==> config.mk <==
export PLATFORM = asap7
export DESIGN_NAME = dll_tx_scheduler
export DESIGN_NICKNAME = d
export VERILOG_FILES = /design/src/rtl/dll_pkg.sv /design/src/rtl/dll_tx_scheduler_replay_timer.sv /design/src/rtl/dll_tx_scheduler.sv
export SDC_FILE = /design/constraint.sdc
export NUM_CORES = 1
export LEC_CHECK = 0
export BUFFER_PORTS_ARGS = -buffer_cell BUFx2_ASAP7_75t_R
export CAP_MARGIN = 20
export CELL_PAD_IN_SITES_DETAIL_PLACEMENT = 2
export CELL_PAD_IN_SITES_GLOBAL_PLACEMENT = 2
export CORE_MARGIN = 1.5
export CORE_UTILIZATION = 44
export CORNER = BC
export DETAILED_ROUTE_END_ITERATION = 7
export PLACE_DENSITY_LB_ADDON = 0.1
export RECOVER_POWER = 25
export SLEW_MARGIN = 20
export SYNTH_ARGS = -nofsm -noshare
export SYNTH_HDL_FRONTEND = slang
export SYNTH_SLANG_ARGS = --single-unit
==> constraint.sdc <==
# times in ps, capacitances in fF
create_clock -name clk -period 1050 [get_ports clk]
set_input_delay 157.5 -clock clk [delete_from_list [all_inputs] [get_ports clk]]
set_output_delay 157.5 -clock clk [all_outputs]
set_load 5 [all_outputs]
==> src/rtl/dll_pkg.sv <==
// Shared types and helpers for the data-link transmit scheduler.
package dll_pkg;

  localparam int DEFAULT_SEQ_W = 12;

  localparam logic [1:0] ACKNAK_ACK = 2'b01;
  localparam logic [1:0] ACKNAK_NAK = 2'b10;

  typedef enum logic [2:0] {
    ST_IDLE    = 3'd0,
    ST_ACK     = 3'd1,
    ST_NAK     = 3'd2,
    ST_RETRAIN = 3'd3,
    ST_REPLAY  = 3'd4
  } state_e;

  // Modular distance a-b folded into a w-bit sequence space.
  function automatic logic [31:0] seq_dist(input logic [31:0] a, input logic [31:0] b,
                                           input int unsigned w);
    logic [31:0] mask;
    mask = (32'd1 << w) - 32'd1;
    return (a - b) & mask;
  endfunction

endpackage

==> src/rtl/dll_tx_scheduler_replay_timer.sv <==
// Replay timer: counts while enabled, holds otherwise, saturates and flags expiry at TIMER_MAX.
module replay_timer #(
  parameter int TIMER_MAX = 1000
) (
  input  logic clk,
  input  logic reset,
  input  logic count_en,
  input  logic clear,
  output logic expire
);

  localparam int TW = $clog2(TIMER_MAX + 1);

  logic [TW-1:0] count_r;

  // Timer count register
  always_ff @(posedge clk or posedge reset) begin
    if (reset) begin
      count_r <= '0;
    end else if (clear) begin
      count_r <= '0;
    end else if (count_en && (count_r != TW'(TIMER_MAX))) begin
      count_r <= count_r + TW'(1);
    end else begin
      count_r <= count_r;
    end
  end

  assign expire = (count_r == TW'(TIMER_MAX));

endmodule

==> src/rtl/dll_tx_scheduler.sv <==
// Transmit-side DLL scheduler: sequence numbering, ACK/NAK purge, replay and retrain control.
// Define REPLAY_TIMER_EN to include the replay timer and timeout-initiated replays.
module dll_tx_scheduler
  import dll_pkg::*;
#(
  parameter int SEQ_W        = DEFAULT_SEQ_W,
  parameter int MAX_OUT      = 64,
  parameter int TIMER_MAX    = 1000,
  parameter int REPLAY_LIMIT = 3
) (
  input  logic             clk,
  input  logic             reset,
  input  logic             tlp_req,
  output logic             tlp_gnt,
  output logic [SEQ_W-1:0] tx_seq,
  input  logic             dllp_vld,
  input  logic [1:0]       dllp_type,
  input  logic [SEQ_W-1:0] dllp_seq,
  input  logic             busy_n,
  output logic             buf_we,
  output logic [1:0]       buf_acknak,
  output logic [SEQ_W-1:0] buf_ack_seq,
  output logic             rep_req,
  output logic [SEQ_W-1:0] num_to_rep,
  input  logic             rep_done,
  output logic             retrain,
  output logic [SEQ_W-1:0] outstanding
);

  localparam int RN_W = $clog2(REPLAY_LIMIT + 1);

  state_e           state_r;
  logic [SEQ_W-1:0] next_seq_r, ackd_seq_r, pend_seq_r;
  logic             pend_vld_r;
  logic [RN_W-1:0]  replay_num_r;

  logic [SEQ_W-1:0] out_s, d_s, pend_d_s, nak_rep_s;
  logic             dv_s, pend_ok_s, is_ack_s, is_nak_s, gnt_ok_s;
  logic             timer_clr_s, timer_en_s, expire_s;

  assign out_s     = SEQ_W'(seq_dist(32'(next_seq_r), 32'(ackd_seq_r), SEQ_W)) - SEQ_W'(1);
  assign d_s       = SEQ_W'(seq_dist(32'(dllp_seq), 32'(ackd_seq_r), SEQ_W));
  assign pend_d_s  = SEQ_W'(seq_dist(32'(pend_seq_r), 32'(ackd_seq_r), SEQ_W));
  assign nak_rep_s = SEQ_W'(seq_dist(32'(next_seq_r - SEQ_W'(1)), 32'(dllp_seq), SEQ_W));
  assign dv_s      = (d_s != '0) && (d_s <= out_s);
  assign pend_ok_s = (pend_d_s != '0) && (pend_d_s <= out_s);
  assign is_ack_s  = dllp_vld && (dllp_type == ACKNAK_ACK);
  assign is_nak_s  = dllp_vld && (dllp_type == ACKNAK_NAK);
  assign gnt_ok_s  = tlp_req && busy_n && (out_s < SEQ_W'(MAX_OUT));

  // Forward progress (any purge) or a finished replay restarts the timeout window.
  assign timer_clr_s = ((state_r == ST_IDLE) && (is_ack_s || is_nak_s) && dv_s)
                     || ((state_r == ST_IDLE) && !dllp_vld && pend_vld_r && pend_ok_s)
                     || ((state_r == ST_REPLAY) && rep_req && rep_done);
  assign timer_en_s  = (state_r == ST_IDLE) && (out_s != '0);

`ifdef REPLAY_TIMER_EN
  replay_timer #(.TIMER_MAX(TIMER_MAX)) u_timer (
    .clk      (clk),
    .reset    (reset),
    .count_en (timer_en_s),
    .clear    (timer_clr_s),
    .expire   (expire_s)
  );
`else
  logic [33:0] unused_timer_s;
  assign unused_timer_s = {32'(TIMER_MAX), timer_en_s, timer_clr_s};
  assign expire_s       = 1'b0;
`endif

  // Scheduler FSM with registered outputs
  always_ff @(posedge clk or posedge reset) begin
    if (reset) begin
      state_r      <= ST_IDLE;
      next_seq_r   <= '0;
      ackd_seq_r   <= '1;
      pend_seq_r   <= '0;
      pend_vld_r   <= 1'b0;
      replay_num_r <= '0;
      tlp_gnt      <= 1'b0;
      buf_we       <= 1'b0;
      tx_seq       <= '0;
      buf_acknak   <= 2'b00;
      buf_ack_seq  <= '0;
      rep_req      <= 1'b0;
      num_to_rep   <= '0;
      retrain      <= 1'b0;
    end else begin
      tlp_gnt    <= 1'b0;
      buf_we     <= 1'b0;
      buf_acknak <= 2'b00;
      retrain    <= 1'b0;
      case (state_r)
        ST_IDLE: begin
          if (dllp_vld) begin
            if (is_ack_s && dv_s) begin
              ackd_seq_r   <= dllp_seq;
              buf_acknak   <= ACKNAK_ACK;
              buf_ack_seq  <= dllp_seq;
              replay_num_r <= '0;
              state_r      <= ST_ACK;
            end else if (is_nak_s && (dv_s || (d_s == '0))) begin
              if (dv_s) begin
                ackd_seq_r   <= dllp_seq;
                buf_acknak   <= ACKNAK_NAK;
                buf_ack_seq  <= dllp_seq;
                replay_num_r <= '0;
              end
              num_to_rep <= nak_rep_s;
              state_r    <= ST_NAK;
            end
          end else if (pend_vld_r) begin
            // ACK deferred from the last replay; re-validated in case it went stale
            pend_vld_r <= 1'b0;
            if (pend_ok_s) begin
              ackd_seq_r   <= pend_seq_r;
              buf_acknak   <= ACKNAK_ACK;
              buf_ack_seq  <= pend_seq_r;
              replay_num_r <= '0;
              state_r      <= ST_ACK;
            end
          end else if (expire_s && (out_s != '0)) begin
            num_to_rep <= out_s;
            state_r    <= ST_NAK;
          end else if (gnt_ok_s) begin
            tlp_gnt    <= 1'b1;
            buf_we     <= 1'b1;
            tx_seq     <= next_seq_r;
            next_seq_r <= next_seq_r + SEQ_W'(1);
          end
        end
        ST_ACK: state_r <= ST_IDLE;
        ST_NAK: begin
          // Replay decision, shared by NAK and timeout
          if (num_to_rep == '0) begin
            state_r <= ST_IDLE;
          end else if (replay_num_r == RN_W'(REPLAY_LIMIT)) begin
            retrain      <= 1'b1;
            replay_num_r <= '0;
            state_r      <= ST_RETRAIN;
          end else begin
            replay_num_r <= replay_num_r + RN_W'(1);
            state_r      <= ST_REPLAY;
          end
        end
        ST_RETRAIN: state_r <= ST_REPLAY;
        ST_REPLAY: begin
          if (!rep_req) begin
            rep_req <= busy_n;
          end else if (rep_done) begin
            rep_req <= 1'b0;
            state_r <= ST_IDLE;
          end
          if (is_ack_s && dv_s) begin
            pend_vld_r <= 1'b1;
            pend_seq_r <= dllp_seq;
          end
        end
        default: state_r <= ST_IDLE;
      endcase
    end
  end

  // Outstanding count output register
  always_ff @(posedge clk or posedge reset) begin
    if (reset) begin
      outstanding <= '0;
    end else begin
      outstanding <= out_s;
    end
  end

endmodule
==> asap7_excerpts/config.mk <==
# From asap7/config.mk (excerpt)
# A value set with ?= is a default, which the design's own settings replace.
export DONT_USE_CELLS          = *x1p*_ASAP7* *xp*_ASAP7*
export DONT_USE_CELLS          += SDF* ICG*
export IO_PLACER_H             ?= M4
export IO_PLACER_V             ?= M5
export PLACE_DENSITY ?= 0.60
export MIN_ROUTING_LAYER       ?= M2
export MIN_CLK_ROUTING_LAYER   ?= M4
export MAX_ROUTING_LAYER       ?= M7
==> asap7_excerpts/tech.lef <==
# From asap7/lef/asap7_tech_1x_201209.lef (excerpt)
LAYER M1
  TYPE ROUTING ;
  DIRECTION VERTICAL ;
  PITCH 0.036 ;
  WIDTH 0.018 ;
END M1
LAYER M2
  TYPE ROUTING ;
  DIRECTION HORIZONTAL ;
  WIDTH 0.018 ;
  PITCH 0.045 0.036 ;
END M2
LAYER M3
  TYPE ROUTING ;
  DIRECTION VERTICAL ;
  PITCH 0.036 ;
  WIDTH 0.018 ;
END M3
LAYER M4
  TYPE ROUTING ;
  DIRECTION HORIZONTAL ;
  PITCH 0.048 ;
  WIDTH 0.024 ;
END M4
LAYER M5
  TYPE ROUTING ;
  DIRECTION VERTICAL ;
  PITCH 0.048 ;
  WIDTH 0.024 ;
END M5
LAYER M6
  TYPE ROUTING ;
  DIRECTION HORIZONTAL ;
  PITCH 0.064 ;
  WIDTH 0.032 ;
END M6
LAYER M7
  TYPE ROUTING ;
  DIRECTION VERTICAL ;
  PITCH 0.064 ;
  WIDTH 0.032 ;
  TYPE ROUTING ;
  DIRECTION VERTICAL ;
END M7
# From asap7/lef/asap7sc7p5t_28_R_1x_220121a.lef (excerpt)
SITE asap7sc7p5t
  CLASS CORE ;
  SIZE 0.054 BY 0.270 ;
END asap7sc7p5t
==> asap7_excerpts/setRC.tcl <==
# From asap7/setRC.tcl (excerpt)
# kohm/um and fF/um, for estimates until the routed wires are extracted.
set_layer_rc -layer M2 -resistance 4.62311E-02 -capacitance 1.84542E-01
set_layer_rc -layer M3 -resistance 3.63251E-02 -capacitance 1.53955E-01
set_layer_rc -layer M4 -resistance 2.03083E-02 -capacitance 1.89434E-01
set_layer_rc -layer M5 -resistance 1.93005E-02 -capacitance 1.71593E-01
set_layer_rc -layer M6 -resistance 1.18619E-02 -capacitance 1.76146E-01
set_layer_rc -layer M7 -resistance 1.25311E-02 -capacitance 1.47030E-01
set_wire_rc -signal -resistance 3.23151E-02 -capacitance 1.73323E-01
set_wire_rc -clock -resistance 5.13971E-02 -capacitance 1.44549E-01
==> asap7_excerpts/cells.lib <==
/* Excerpt of the cell library that the flow read, with its values unchanged. It holds, for a
   selection of cell families, the type with the most total area after synthesis of the first run.
   It also covers part of the worst setup path after synthesis of the first run. Some of that path's
   arcs have their delay table, in full. Of an arc's conditions, only those that set its delay on
   the path are kept. Units and nominal conditions, the same in each file, are given once. Other
   cells, attributes and tables are omitted. */
/* asap7/lib/NLDM/asap7sc7p5t_INVBUF_RVT_FF_nldm_220122.lib.gz */
library (asap7sc7p5t_INVBUF_RVT_FF_nldm_211120) {
  delay_model : table_lookup;
  capacitive_load_unit (1,ff);
  leakage_power_unit : "1pW";
  time_unit : "1ps";
  voltage_unit : "1V";
  input_threshold_pct_fall : 50;
  input_threshold_pct_rise : 50;
  nom_temperature : 0;
  nom_voltage : 0.77;
  output_threshold_pct_fall : 50;
  output_threshold_pct_rise : 50;
  slew_lower_threshold_pct_fall : 10;
  slew_lower_threshold_pct_rise : 10;
  slew_upper_threshold_pct_fall : 90;
  slew_upper_threshold_pct_rise : 90;
  operating_conditions (PVT_0P77V_0C) {
    process : 1;
    temperature : 0;
    voltage : 0.77;
  }
  cell (INVx1_ASAP7_75t_R) {
    area : 0.04374;
    leakage_power () {
      value : 32.6162;
    }
    pin (Y) {
      direction : output;
      function : "!A";
      max_capacitance : 46.08;
    }
    pin (A) {
      direction : input;
      capacitance : 0.683716;
    }
  }
}
/* asap7/lib/NLDM/asap7sc7p5t_OA_RVT_FF_nldm_211120.lib.gz */
library (asap7sc7p5t_OA_RVT_FF_nldm_211120) {
  lu_table_template (delay_template_7x7_x1) {
    variable_1 : input_net_transition;
    variable_2 : total_output_net_capacitance;
  }
  cell (OA21x2_ASAP7_75t_R) {
    area : 0.10206;
    leakage_power () {
      value : 118.393;
    }
    pin (Y) {
      direction : output;
      function : "(A1 * B) + (A2 * B)";
      max_capacitance : 92.16;
      timing () {
        related_pin : "B";
        timing_sense : positive_unate;
        timing_type : combinational;
        when : "(A1 * !A2)";
        cell_rise (delay_template_7x7_x1) {
          index_1 ("5, 10, 20, 40, 80, 160, 320");
          index_2 ("1.44, 2.88, 5.76, 11.52, 23.04, 46.08, 92.16");
          values ( \
            "16.2206, 18.7715, 23.1502, 31.1067, 46.4611, 76.8978, 137.659", \
            "17.1387, 19.688, 24.067, 32.0298, 47.3849, 77.8255, 138.587", \
            "18.9316, 21.4773, 25.8598, 33.8223, 49.1643, 79.6105, 140.368", \
            "21.713, 24.3251, 28.7729, 36.8195, 52.1936, 82.6403, 143.418", \
            "25.7161, 28.3808, 32.8934, 40.9589, 56.4464, 86.9932, 147.727", \
            "31.0501, 33.8855, 38.5195, 46.6284, 62.1785, 92.6434, 153.608", \
            "37.5161, 40.666, 45.6937, 54.1401, 69.7116, 100.244, 161.192" \
          );
        }
      }
    }
    pin (A1) {
      direction : input;
      capacitance : 0.618357;
    }
    pin (A2) {
      direction : input;
      capacitance : 0.64849;
    }
    pin (B) {
      direction : input;
      capacitance : 0.636321;
    }
  }
}
/* asap7/lib/NLDM/asap7sc7p5t_SIMPLE_RVT_FF_nldm_211120.lib.gz */
library (asap7sc7p5t_SIMPLE_RVT_FF_nldm_250407) {
  lu_table_template (delay_template_7x7) {
    variable_1 : input_net_transition;
    variable_2 : total_output_net_capacitance;
  }
  cell (NAND2x1_ASAP7_75t_R) {
    area : 0.08748;
    cell_leakage_power : 73.0228;
    leakage_power () {
      value : 73.0228;
    }
    pin (Y) {
      direction : output;
      function : "(!A) + (!B)";
      max_capacitance : 46.08;
    }
    pin (A) {
      direction : input;
      capacitance : 1.07898;
    }
    pin (B) {
      direction : input;
      capacitance : 1.08055;
    }
  }
  cell (OR5x1_ASAP7_75t_R) {
    area : 0.11664;
    pin (Y) {
      direction : output;
      function : "(A) + (B) + (C) + (D) + (E)";
      max_capacitance : 46.08;
      timing () {
        related_pin : "E";
        timing_sense : positive_unate;
        timing_type : combinational;
        cell_fall (delay_template_7x7) {
          index_1 ("5, 10, 20, 40, 80, 160, 320");
          index_2 ("0.72, 1.44, 2.88, 5.76, 11.52, 23.04, 46.08");
          values ( \
            "31.5083, 34.6834, 39.835, 48.3359, 63.0679, 90.3514, 143.77", \
            "32.3439, 35.5111, 40.6736, 49.1681, 63.9006, 91.1815, 144.6", \
            "33.7983, 36.968, 42.1233, 50.6051, 65.3382, 92.6386, 146.06", \
            "36.176, 39.3605, 44.5211, 53.0345, 67.7755, 95.0875, 148.482", \
            "39.1863, 42.4702, 47.7857, 56.4203, 71.3412, 98.781, 152.188", \
            "43.464, 46.8916, 52.3713, 61.2829, 76.4368, 104.05, 157.606", \
            "50.9656, 54.6716, 60.5459, 69.905, 85.5438, 113.487, 167.243" \
          );
        }
      }
    }
    pin (A) {
      direction : input;
      capacitance : 0.56734;
    }
    pin (B) {
      direction : input;
      capacitance : 0.522478;
    }
    pin (C) {
      direction : input;
      capacitance : 0.520474;
    }
    pin (D) {
      direction : input;
      capacitance : 0.52088;
    }
    pin (E) {
      direction : input;
      capacitance : 0.561649;
    }
  }
  cell (XNOR2x2_ASAP7_75t_R) {
    area : 0.16038;
    cell_leakage_power : 154.365;
    leakage_power () {
      value : 154.365;
    }
    pin (Y) {
      direction : output;
      function : "(A * B) + (!A * !B)";
      max_capacitance : 92.16;
    }
    pin (A) {
      direction : input;
      capacitance : 1.08224;
    }
    pin (B) {
      direction : input;
      capacitance : 1.01434;
    }
  }
}
/* asap7/lib/NLDM/asap7sc7p5t_SEQ_RVT_FF_nldm_220123.lib */
library (asap7sc7p5t_SEQ_RVT_FF_nldm_220123) {
  cell (DFFASRHQNx1_ASAP7_75t_R) {
    area : 0.37908;
    leakage_power () {
      value : 190.671;
    }
    pin (QN) {
      direction : output;
      function : "IQN";
      max_capacitance : 46.08;
    }
    pin (CLK) {
      direction : input;
      capacitance : 0.503152;
    }
    pin (D) {
      direction : input;
      capacitance : 0.623429;
    }
    pin (RESETN) {
      direction : input;
      capacitance : 0.802909;
    }
    pin (SETN) {
      direction : input;
      capacitance : 1.16446;
    }
    ff (IQN,IQNN) {
      clear : "!SETN";
      clocked_on : "CLK";
      next_state : "!D";
      preset : "!RESETN";
    }
  }
}
# == Word level (Yosys, flattened, before mapping) ==
# Cells that the tools add are included.
# word_totals
in_bits,20
elab_cells,117
reg_bits,95
# classes
n_eq_ne,17
muxes,47
addsub,8
order_cmp,3
bitwise,3
n_reduce_logical,25
# ops
cell,n
$mux 12,9
$sub 12x12->12,4
$mux 3,9
$mux 2,13
$le 12x12->1,2
$logic_not 12->1,2
$reduce_bool 12->1,2
$sub 12x1->12 const B,2
$mux 1,13
$add 12x1->12 const B,1
$lt 12x7->1 const B,1
$pmux 3 s4,1
$reduce_and 5->1,2
$logic_and 1x1->1,8
$ne 2x2->1 const B,4
$reduce_and 4->1,2
$reduce_bool 2->1,4
$eq 3x2->1 const B,2
$ne 3x1->1 const B,2
$ne 3x3->1 const B,2
$reduce_and 6->1,1
$eq 2x2->1 const B,2
$ne 4x2->1 const B,1
$ne 4x3->1 const B,1
11 further kinds,13

# == Longest topological paths before layout ==
# Gate-level depths: netlist of the first run.
# depth
depth_word,10
depth_mapped,19
depth_no_buf,16

# == Worst setup path after synthesis of the first run ==
# Ideal clock, no wire load.
# synth_path
kind,input to register
start,input dllp_seq[0]
end,register pend_seq_r[1]
path_buffers,3
setup_slack_ps,515.7
arrival_time_ps,519.6
required_ps,1035.3
cell_stages,17
setup_ps,14.7
path_cell_list,BUFx2 -> NOR2x1 -> FAx1 -> MAJx2 -> OA211x2 -> OA21x2 -> XNOR2x2 -> AO33x2 -> AO211x2 -> OR5x1 -> OR3x1 -> AND2x2 -> OR4x1 -> BUFx3 -> BUFx3 -> NAND2x1 -> OA21x2
# synth_between
elab_chain_len,5
word_cells_on_any_way,6
classes_between,1 x add/sub; 1 x order compare; 4 x reduce/logical
# synth_lines
element,line_no,rtl
"start, declared",dll_tx_scheduler.sv:18,"input logic [SEQ_W-1:0] dllp_seq,"
$sub 12x12->12 (*),dll_pkg.sv:22,return (a - b) & mask;
$le 12x12->1 or $reduce_bool 12->1 (tied branches),dll_tx_scheduler.sv:45,assign dv_s = (d_s != '0) && (d_s <= out_s);
$logic_and 1x1->1 (*),dll_tx_scheduler.sv:45,
$logic_and 1x1->1 (*),dll_tx_scheduler.sv:154,if (is_ack_s && dv_s) begin
$reduce_and 2->1 (no line) (*),n/a,
"end signal, assigned",dll_tx_scheduler.sv:156,pend_seq_r <= dllp_seq;
"end, declared",dll_tx_scheduler.sv:33,"logic [SEQ_W-1:0] next_seq_r, ackd_seq_r, pend_seq_r;"
# Every way passes the cells marked *; elsewhere a longest branch is shown, timed or not.
# A chain may end at the register's enable or synchronous reset.

# == Final worst setup path of the first run ==
# layout_path
start,input dllp_seq[0]
end,register ackd_seq_r[10]
# layout_between
elab_chain_len,7
word_cells_on_any_way,13
classes_between,1 x add/sub; 1 x order compare; 2 x eq/ne; 2 x mux; 7 x reduce/logical
# layout_lines
element,line_no,rtl
$sub 12x12->12 (*),dll_pkg.sv:22,
$le 12x12->1 or $reduce_bool 12->1 (tied branches),dll_tx_scheduler.sv:45,
$logic_and 1x1->1,dll_tx_scheduler.sv:45,
$logic_or 1x1->1,dll_tx_scheduler.sv:102,end else if (is_nak_s && (dv_s || (d_s == '0))) begin
$logic_and 1x1->1,dll_tx_scheduler.sv:102,
$ne 3x1->1 (no line),n/a,
$reduce_and 5->1 (no line),n/a,
"end signal, assigned",dll_tx_scheduler.sv:97,ackd_seq_r <= dllp_seq;
"end signal, assigned",dll_tx_scheduler.sv:104,ackd_seq_r <= dllp_seq;
"end signal, assigned",dll_tx_scheduler.sv:116,ackd_seq_r <= pend_seq_r;
"end, declared",dll_tx_scheduler.sv:33,
# Marks and branches as above.

# == Use of the excerpt's cells after synthesis of the first run ==
# synth_cell_usage
cell_type,n,area_um2
DFFASRHQNx1,95,36.013
XNOR2x2,63,10.104
NAND2x1,73,6.386
OA21x2,59,6.022
INVx1,111,4.855
OR5x1,5,0.583
types not in the excerpt (44),399,46.262
total,805,110.225

# == Worst setup path after synthesis of the first run, arc by arc ==
# Ideal clock, no wire load.
# synth_launch
kind,input to register
port_arrival_ps,157.5
# synth_arcs
cell_type,pins,edges,in_slew_ps,load_cap_fF,cell_delay_ps,t_out_ps
BUFx2,A to Y,rise to rise,0.0,6.82,19.1,176.6
NOR2x1,B to Y,rise to fall,23.1,2.22,14.3,190.9
FAx1,CI to CON,fall to rise,19.7,2.09,25.2,216.1
MAJx2,C to Y,rise to rise,40.2,1.65,23.5,239.6
OA211x2,A2 to Y,rise to rise,10.1,1.22,19.7,259.3
OA21x2,A1 to Y,rise to rise,9.6,1.01,16.4,275.7
XNOR2x2,B to Y,rise to fall,7.5,2.25,26.6,302.3
AO33x2,A1 to Y,fall to fall,10.6,2.14,30.6,332.9
AO211x2,B to Y,fall to fall,13.0,0.56,17.2,350.1
OR5x1,E to Y,fall to fall,5.6,1.18,33.7,383.8
OR3x1,B to Y,fall to fall,13.9,1.21,22.9,406.7
AND2x2,B to Y,fall to fall,11.0,3.56,19.0,425.7
OR4x1,C to Y,fall to fall,12.3,0.69,26.2,451.9
BUFx3,A to Y,fall to fall,9.9,6.67,18.9,470.8
BUFx3,A to Y,fall to fall,14.2,9.51,22.5,493.3
NAND2x1,B to Y,fall to rise,18.8,0.64,9.5,502.8
OA21x2,B to Y,rise to rise,16.4,0.62,16.8,519.6
# synth_path_end
arrival_time_ps,519.6
required_ps,1035.3
setup_slack_ps,515.7

==> run_results.csv, run 1 <==
group,metric,value,unit
yosys,syn_area,110,um2
setup_path,path_class,"primary input to flip-flop",
drt,dr_wl_m4,102,um
pwr,p_per_area,11500,nW/um2
drt,route.vias.total,7597,
placement,io_buffers,73,
pwr,vdd_drop_max,3.46,mV
die,std_cell_rows,58,
setup_path,crit_fanout,24,
yosys,synth-compound-area-share,0.211,
clocking,cts_tree,"built",
yosys,ys.flop_type,"DFFASRHQNx1",
drt,routed_wl,2600,um
die,initial_utilization,0.446,
cells_and_area,final_cell_area,121,um2
grt,grt-ovfl-total,0,
timing,maxSlewViolCount,0,
placement,dp_worst_setup_slack,447,ps
yosys,synth_comb_area_leader,"compound AO/OA/AOI/OAI gates",
timing,timing.final.crit_share,0.534,
cells_and_area,multiInputGateArea,65.2,um2
drt,top_layer,"M5",
timing,fin_hold_ws,38.7,ps
yosys,seq_area_frac_synth,0.327,
cells_and_area,drive_gt1_frac,0.401,
setup_path,endpoint_kind,"flip-flop",
yosys,synth_xor_area_frac,0.152,
placement,post-place-cells,1042,
setup_path,cp_cell_sequence,"BUFx2 > NOR2x1 > FAx1 > MAJx2 > OA211x2 > OA21x2 > XNOR2x2 > AO33x2 > AO211x2 > OR5x1 > OA211x2 > OAI21x1 > AO21x1 > AO21x1 > NOR2x2 > OAI21x1",
yosys,synthAdderAreaFrac,0.0528,
setup_path,slowest_delay,57,ps
die,die_w,18.8,um
cells_and_area,syn2layout_area_growth,9.80,%
drt,drtIter0Drc,202,
yosys,synth_cell_type_count,50,
placement,place_area,119,um2
clocking,hold_buffers,0,
pwr,leakagePower,69.5,nW
drt,viasPerCell,7.18,
clocking,htreeDepth,3,
yosys,ys_ff_latch,95,
cells_and_area,antenna_cells,0,
run,max_cap_viol_count,0,
pwr,p_total,1.39,mW
cells_and_area,seqCellArea,36.0,um2
timing,fmax,1780,MHz
cells_and_area,final_cells,1058,
drt,wl_m3,1420,um
clocking,cts_resized,0,
die,io_pins,74,
grt,grt_pass1_vias,7430,
setup_path,r2r_cells,13,
min_path,hold_class,"flip-flop to flip-flop",
clocking,clk_pin_slew,23,ps
placement,place_hpwl,2100,um
setup_path,cp.required,1084,ps
drt,wl_per_cell,2.46,um
cells_and_area,fin_nets,963,
clocking,clk_latency,51,ps
setup_path,cp_slowest_cell,"NOR2x2",
yosys,synth_area_per_cell,0.137,um2
drt,drc,0,
die,fp.dieH,18.8,um
setup_path,start_kind,"primary input",
outcome,status,"completed",
clocking,cts_setup_buffers,0,
timing,min_period,560,ps
clocking,cts_buffers,9,
cells_and_area,final_util,0.490,
min_path,holdPathStages,1,
drt,drtPass1Iterations,4,
grt,grt_max_degree,60,
clocking,cts_sinks,95,
setup_path,reg2reg_slack,515,ps
drt,wl_m2,1030,um
timing,worst_pin_slew,290,ps
setup_path,critPathLaunch,"dllp_seq[0]",
timing,setup_violations,0,
placement,globalplace.congestion,0.573,
clocking,root_buffer,"BUFx4",
min_path,hp-start,"buf_ack_seq[1]$_DFFE_PP0P_",
timing,skew,4.93,ps
setup_path,critPathArrivalTime,594,ps
grt,grt_util_all_layers,0.0878,
drt,antenna_left,0,
clocking,clock_path_buffers,2,
die,die-area,354,um2
timing,hold_violations,0,
timing,finalWorstSetupSlack,490,ps
die,coreArea,247,um2
yosys,ys_async_sr_fraction,1.00,
yosys,yosys.area_share.simple,0.176,
yosys,syn_inst,805,
timing,tns,0,ps
setup_path,rr_startpoint,"ackd_seq_r[0]$_DFFE_PP1P_",
grt,grt_pass1_wl,4090,um
timing,slew_headroom,0.0939,
cells_and_area,nFillCells,1724,
timing,rsz0062_at_grt,"no",
yosys,ys_warn_count,1,
## critical path, delay by kind of cell
kind | cells | cell delay (ps)
adder cells (fa/ha/maj) | 2 | 57
buffers and inverters | 1 | 21
AND/OR/NAND/NOR | 3 | 107
AO/OA/AOI/OAI | 9 | 203
XOR/XNOR | 1 | 27
## cell type report
| cell class | count | share of cell area |
|---|---|---|
| inverters | 116 | 0.0428 |
| repair buffers | 74 | 0.0446 |
| well taps | 116 | 0.0279 |
| flip-flops and latches | 95 | 0.298 |
| clock inverters | 4 | 0.00289 |
| clock buffers | 12 | 0.0111 |
| multi-input cells | 546 | 0.539 |
| tie cells | 95 | 0.0343 |
## power breakdown
part | switching, mW | internal (mW) | total (mW)
Clock | 0.0498 | 0.0329 | 0.0826
Sequential | 0.0858 | 0.207 | 0.293
Combinational | 0.487 | 0.528 | 1.02
## cells in the mapped netlist, types with 2 or more instances
cell,number,area share
AND2x2,30,0.024
AND3x1,14,0.011
AND4x1,8,0.0074
AND5x1,6,0.0063
AO211x2,4,0.0085
AO21x1,21,0.017
AO221x1,5,0.0066
AO22x1,17,0.020
AO31x2,2,0.0042
AO32x1,5,0.0053
AOI211x1,2,0.0032
AOI21x1,7,0.0074
AOI221x1,3,0.0056
AOI22x1,3,0.0040
BUFx2,35,0.023
BUFx3,9,0.0071
BUFx6f,3,0.0040
DFFASRHQNx1,95,0.33
FAx1,6,0.011
INVx1,111,0.044
INVx2,4,0.0021
MAJx2,35,0.042
NAND2x1,73,0.058
NOR2x1,14,0.011
NOR3x1,2,0.0029
OA211x2,16,0.017
OA21x2,59,0.055
OA221x2,2,0.0042
OA22x2,3,0.0040
OA31x2,3,0.0060
OAI21x1,34,0.036
OAI22x1,2,0.0026
OR2x2,20,0.016
OR3x1,25,0.020
OR4x1,7,0.0065
OR5x1,5,0.0053
XNOR2x1,4,0.0063
XNOR2x2,63,0.092
XOR2x2,37,0.054
## logic make-up (layout without fill, tap and decap cells)
group,count (synthesis),in the layout
simple gates,209,209
compound gates,192,192
other cells,1,95
xor+xnor,104,104
flops,95,95
buf+inv,163,206
fa+ha+maj,41,41
## path summary, 6_finish.rpt
check | to
worst max-delay path | ackd_seq_r[10]$_DFFE_PP1P_
worst min-delay path | buf_ack_seq[1]$_DFFE_PP0P_
worst max register to register | ackd_seq_r[10]$_DFFE_PP1P_
max in group asynchronous | outstanding[3]$_DFF_PP0_
min in group asynchronous | state_r[0]$_DFFE_PP0P_
worst min register to register | buf_ack_seq[1]$_DFFE_PP0P_
## flip-flops by register name, indices dropped and copies added (netlist names)
name          flops
ackd_seq_r       12
buf_ack_seq      12
next_seq_r       12
num_to_rep       12
outstanding      12
pend_seq_r       12
tx_seq           12
state_r           3
buf_acknak        2
replay_num_r      2
buf_we            1
pend_vld_r        1
rep_req           1
retrain           1
## cell usage in the layout (no fill, tap or decap), drive strengths merged, types with 8 or more instances in the layout
| cell type | netlist | routed |
|---|---|---|
| OR3 | 26 | 26 |
| TIEHI | 1 | 95 |
| BUF | 47 | 86 |
| INV | 116 | 120 |
| OAI21 | 34 | 34 |
| DFFASRHQN | 95 | 95 |
| AO21 | 22 | 22 |
| NOR2 | 15 | 15 |
| MAJ | 35 | 35 |
| AO22 | 17 | 17 |
| OR2 | 20 | 20 |
| NAND2 | 74 | 74 |
| XOR2 | 37 | 37 |
| AND3 | 14 | 14 |
| OA21 | 59 | 59 |
| AND2 | 31 | 31 |
| XNOR2 | 67 | 67 |
| OA211 | 16 | 16 |
| AND4 | 8 | 8 |
## metal layers
layer,vias up,global-route usage
M1,2828,-
M2,4477,0.194
M3,237,0.198
M4,55,0.0150
M5,0,0.0154
M6,0,0
M7,-,0
No activity file was read; power rests on OpenSTA's default activity.
==> run 2: changes to the inputs <==
--- a/config.mk
+++ b/config.mk
@@ -10,7 +10,7 @@
 export CELL_PAD_IN_SITES_DETAIL_PLACEMENT = 2
 export CELL_PAD_IN_SITES_GLOBAL_PLACEMENT = 2
 export CORE_MARGIN = 1.5
-export CORE_UTILIZATION = 44
+export CORE_UTILIZATION = 41
 export CORNER = BC
 export DETAILED_ROUTE_END_ITERATION = 7
 export PLACE_DENSITY_LB_ADDON = 0.1
==> constraint.sdc (replaced) <==
# times in ps, capacitances in fF
create_clock -name clk -period 550 [get_ports clk]
set_input_delay 82.5 -clock clk [delete_from_list [all_inputs] [get_ports clk]]
set_output_delay 82.5 -clock clk [all_outputs]
set_load 5 [all_outputs]
==> run_results.csv, run 2 (synthesis results as in run 1) <==
group,metric,value,unit
setup_path,reg2reg_slack,77,ps
placement,io_buffers,73,
setup_path,path_class,"flip-flop to flip-flop",
setup_path,slowest_delay,81,ps
clocking,hold_buffers,0,
setup_path,crit_fanout,13,
grt,grt-ovfl-total,0,
placement,place_hpwl,2120,um
drt,antenna_left,0,
cells_and_area,syn2layout_area_growth,10.9,%
cells_and_area,antenna_cells,0,
die,die_w,19.4,um
cells_and_area,fin_nets,977,
run,max_cap_viol_count,1,
clocking,clk_latency,51,ps
pwr,vdd_drop_max,7.62,mV
drt,routed_wl,2620,um
drt,wl_per_cell,2.44,um
setup_path,crit_top_cell,"XOR2x2",
clocking,clk_pin_slew,23,ps
timing,fin_hold_ws,38.5,ps
clocking,root_buffer,"BUFx4",
die,io_pins,74,
timing,tns,0,ps
die,std_cell_rows,60,
die,initial_utilization,0.416,
grt,grt_util_all_layers,0.0833,
setup_path,start_kind,"flip-flop",
clocking,cts_sinks,95,
timing,hold_violations,0,
cells_and_area,drive_gt1_frac,0.410,
die,coreArea,265,um2
clocking,clock_path_buffers,2,
drt,wl_m2,1040,um
cells_and_area,seqCellArea,36.0,um2
cells_and_area,final_common_cell,"INVx1",
clocking,cts_buffers,9,
outcome,status,"finished with violations",
setup_path,cp_cell_sequence,"INVx1 > OA222x2 > AOI211x1 > AO21x2 > XOR2x2 > INVx2 > AND4x1 > NAND2x2 > OR3x1 > OR4x1 > OR3x2 > OR5x1 > XOR2x2",
clocking,cts_setup_buffers,0,
setup_path,crit_family,"simple AND/OR/NAND/NOR gates",
clocking,cts_resized,0,
setup_path,r2r_cells,13,
timing,rsz0062_at_grt,"no",
timing,slew_headroom,-0.239,
setup_path,endpoint,"next_seq_r[11]$_DFFE_PP0P_",
grt,grt_max_degree,56,
timing,timing.final.crit_share,0.860,
drt,wl_m3,1420,um
timing,skew,4.44,ps
cells_and_area,final_cell_mix,"111 x INVx1, 95 x DFFASRHQNx1, 95 x TIEHIx1, 77 x BUFx2, 73 x NAND2x1",
drt,drc,0,
setup_path,cp.required,590,ps
grt,grt_pass1_vias,7613,
cells_and_area,multiInputGateArea,65.2,um2
clocking,htreeDepth,3,
setup_path,cp_slowest_cell,"DFFASRHQNx1",
clocking,cts_tree,"built",
cells_and_area,nFillCells,1749,
outcome,violations,"max-capacitance violations, max-slew violations",
die,fp.dieH,19.4,um
timing,min_period,473,ps
drt,viasPerCell,7.10,
timing,fmax,2110,MHz
pwr,leakagePower,70.7,nW
min_path,hold_class,"flip-flop to flip-flop",
setup_path,critPathArrivalTime,513,ps
drt,route.vias.total,7637,
setup_path,r2r_end,"next_seq_r[11]$_DFFE_PP0P_",
drt,drtPass1Iterations,4,
drt,drtIter0Drc,170,
timing,setup_violations,0,
setup_path,rr_startpoint,"ackd_seq_r[2]$_DFFE_PP1P_",
setup_path,critPathLaunch,"ackd_seq_r[2]$_DFFE_PP1P_",
setup_path,cp.depth,13,
grt,grt_pass1_wl,4110,um
drt,top_layer,"M5",
timing,maxSlewViolCount,56,
timing,worst_pin_slew,396,ps
drt,dr_wl_m4,111,um
die,die-area,376,um2
placement,globalplace.congestion,0.566,
setup_path,worst-path-buf-inv,2,
setup_path,endpoint_kind,"flip-flop",
pwr,p_per_area,21900,nW/um2
## run 2: metal layers
metal,vias up,GRT usage
M3,268,0.188
M1,2858,-
M7,-,0
M5,0,0.0152
M4,63,0.0157
M6,0,0
M2,4448,0.181
## run 2: report_power, final
group | switching, mW | internal, mW | leakage (nW)
combinational | 0.962 | 1.03 | 58.3
clock | 0.0955 | 0.0572 | 1.20
sequential | 0.138 | 0.396 | 11.2
## run 2: area by class of cell
class,instances,share of cell area
inverter,116,0.0423
timing repair buffer,88,0.0540
multi-input combinational,546,0.533
sequential,95,0.295
tap,120,0.0286
clock inverter,4,0.00298
clock buffer,12,0.0101
tie,95,0.0340
## run 2: how the worst min path moves through the flow
stage	end	depth (start not counted)	from	slack, ps
2_1_floorplan	buf_ack_seq[10]$_DFFE_PP0P_	1	buf_ack_seq[10]$_DFFE_PP0P_	37
3_3_place_gp	buf_ack_seq[4]$_DFFE_PP0P_	1	buf_ack_seq[4]$_DFFE_PP0P_	38
3_5_place_dp	buf_ack_seq[9]$_DFFE_PP0P_	1	buf_ack_seq[9]$_DFFE_PP0P_	39
4_1_cts	buf_ack_seq[9]$_DFFE_PP0P_	1	buf_ack_seq[9]$_DFFE_PP0P_	39
5_1_grt	buf_ack_seq[9]$_DFFE_PP0P_	1	buf_ack_seq[9]$_DFFE_PP0P_	40
6_report	buf_ack_seq[9]$_DFFE_PP0P_	1	buf_ack_seq[9]$_DFFE_PP0P_	38
## run 2: stage by stage
step / utilization / std cells / worst slack [ps] / total power [mW] / instance area [um2]
floorplan: - / 899 / 90.7 / 2.29 / 114
global placement: 0.456 / 1060 / 62.8 / 2.50 / 121
detailed placement: 0.456 / 1060 / 57.3 / 2.54 / 121
CTS: 0.462 / 1076 / 76.5 / 2.69 / 122
global route: 0.461 / 1076 / 61.1 / 2.78 / 122
finish: 0.461 / 1076 / 76.7 / 2.68 / 122
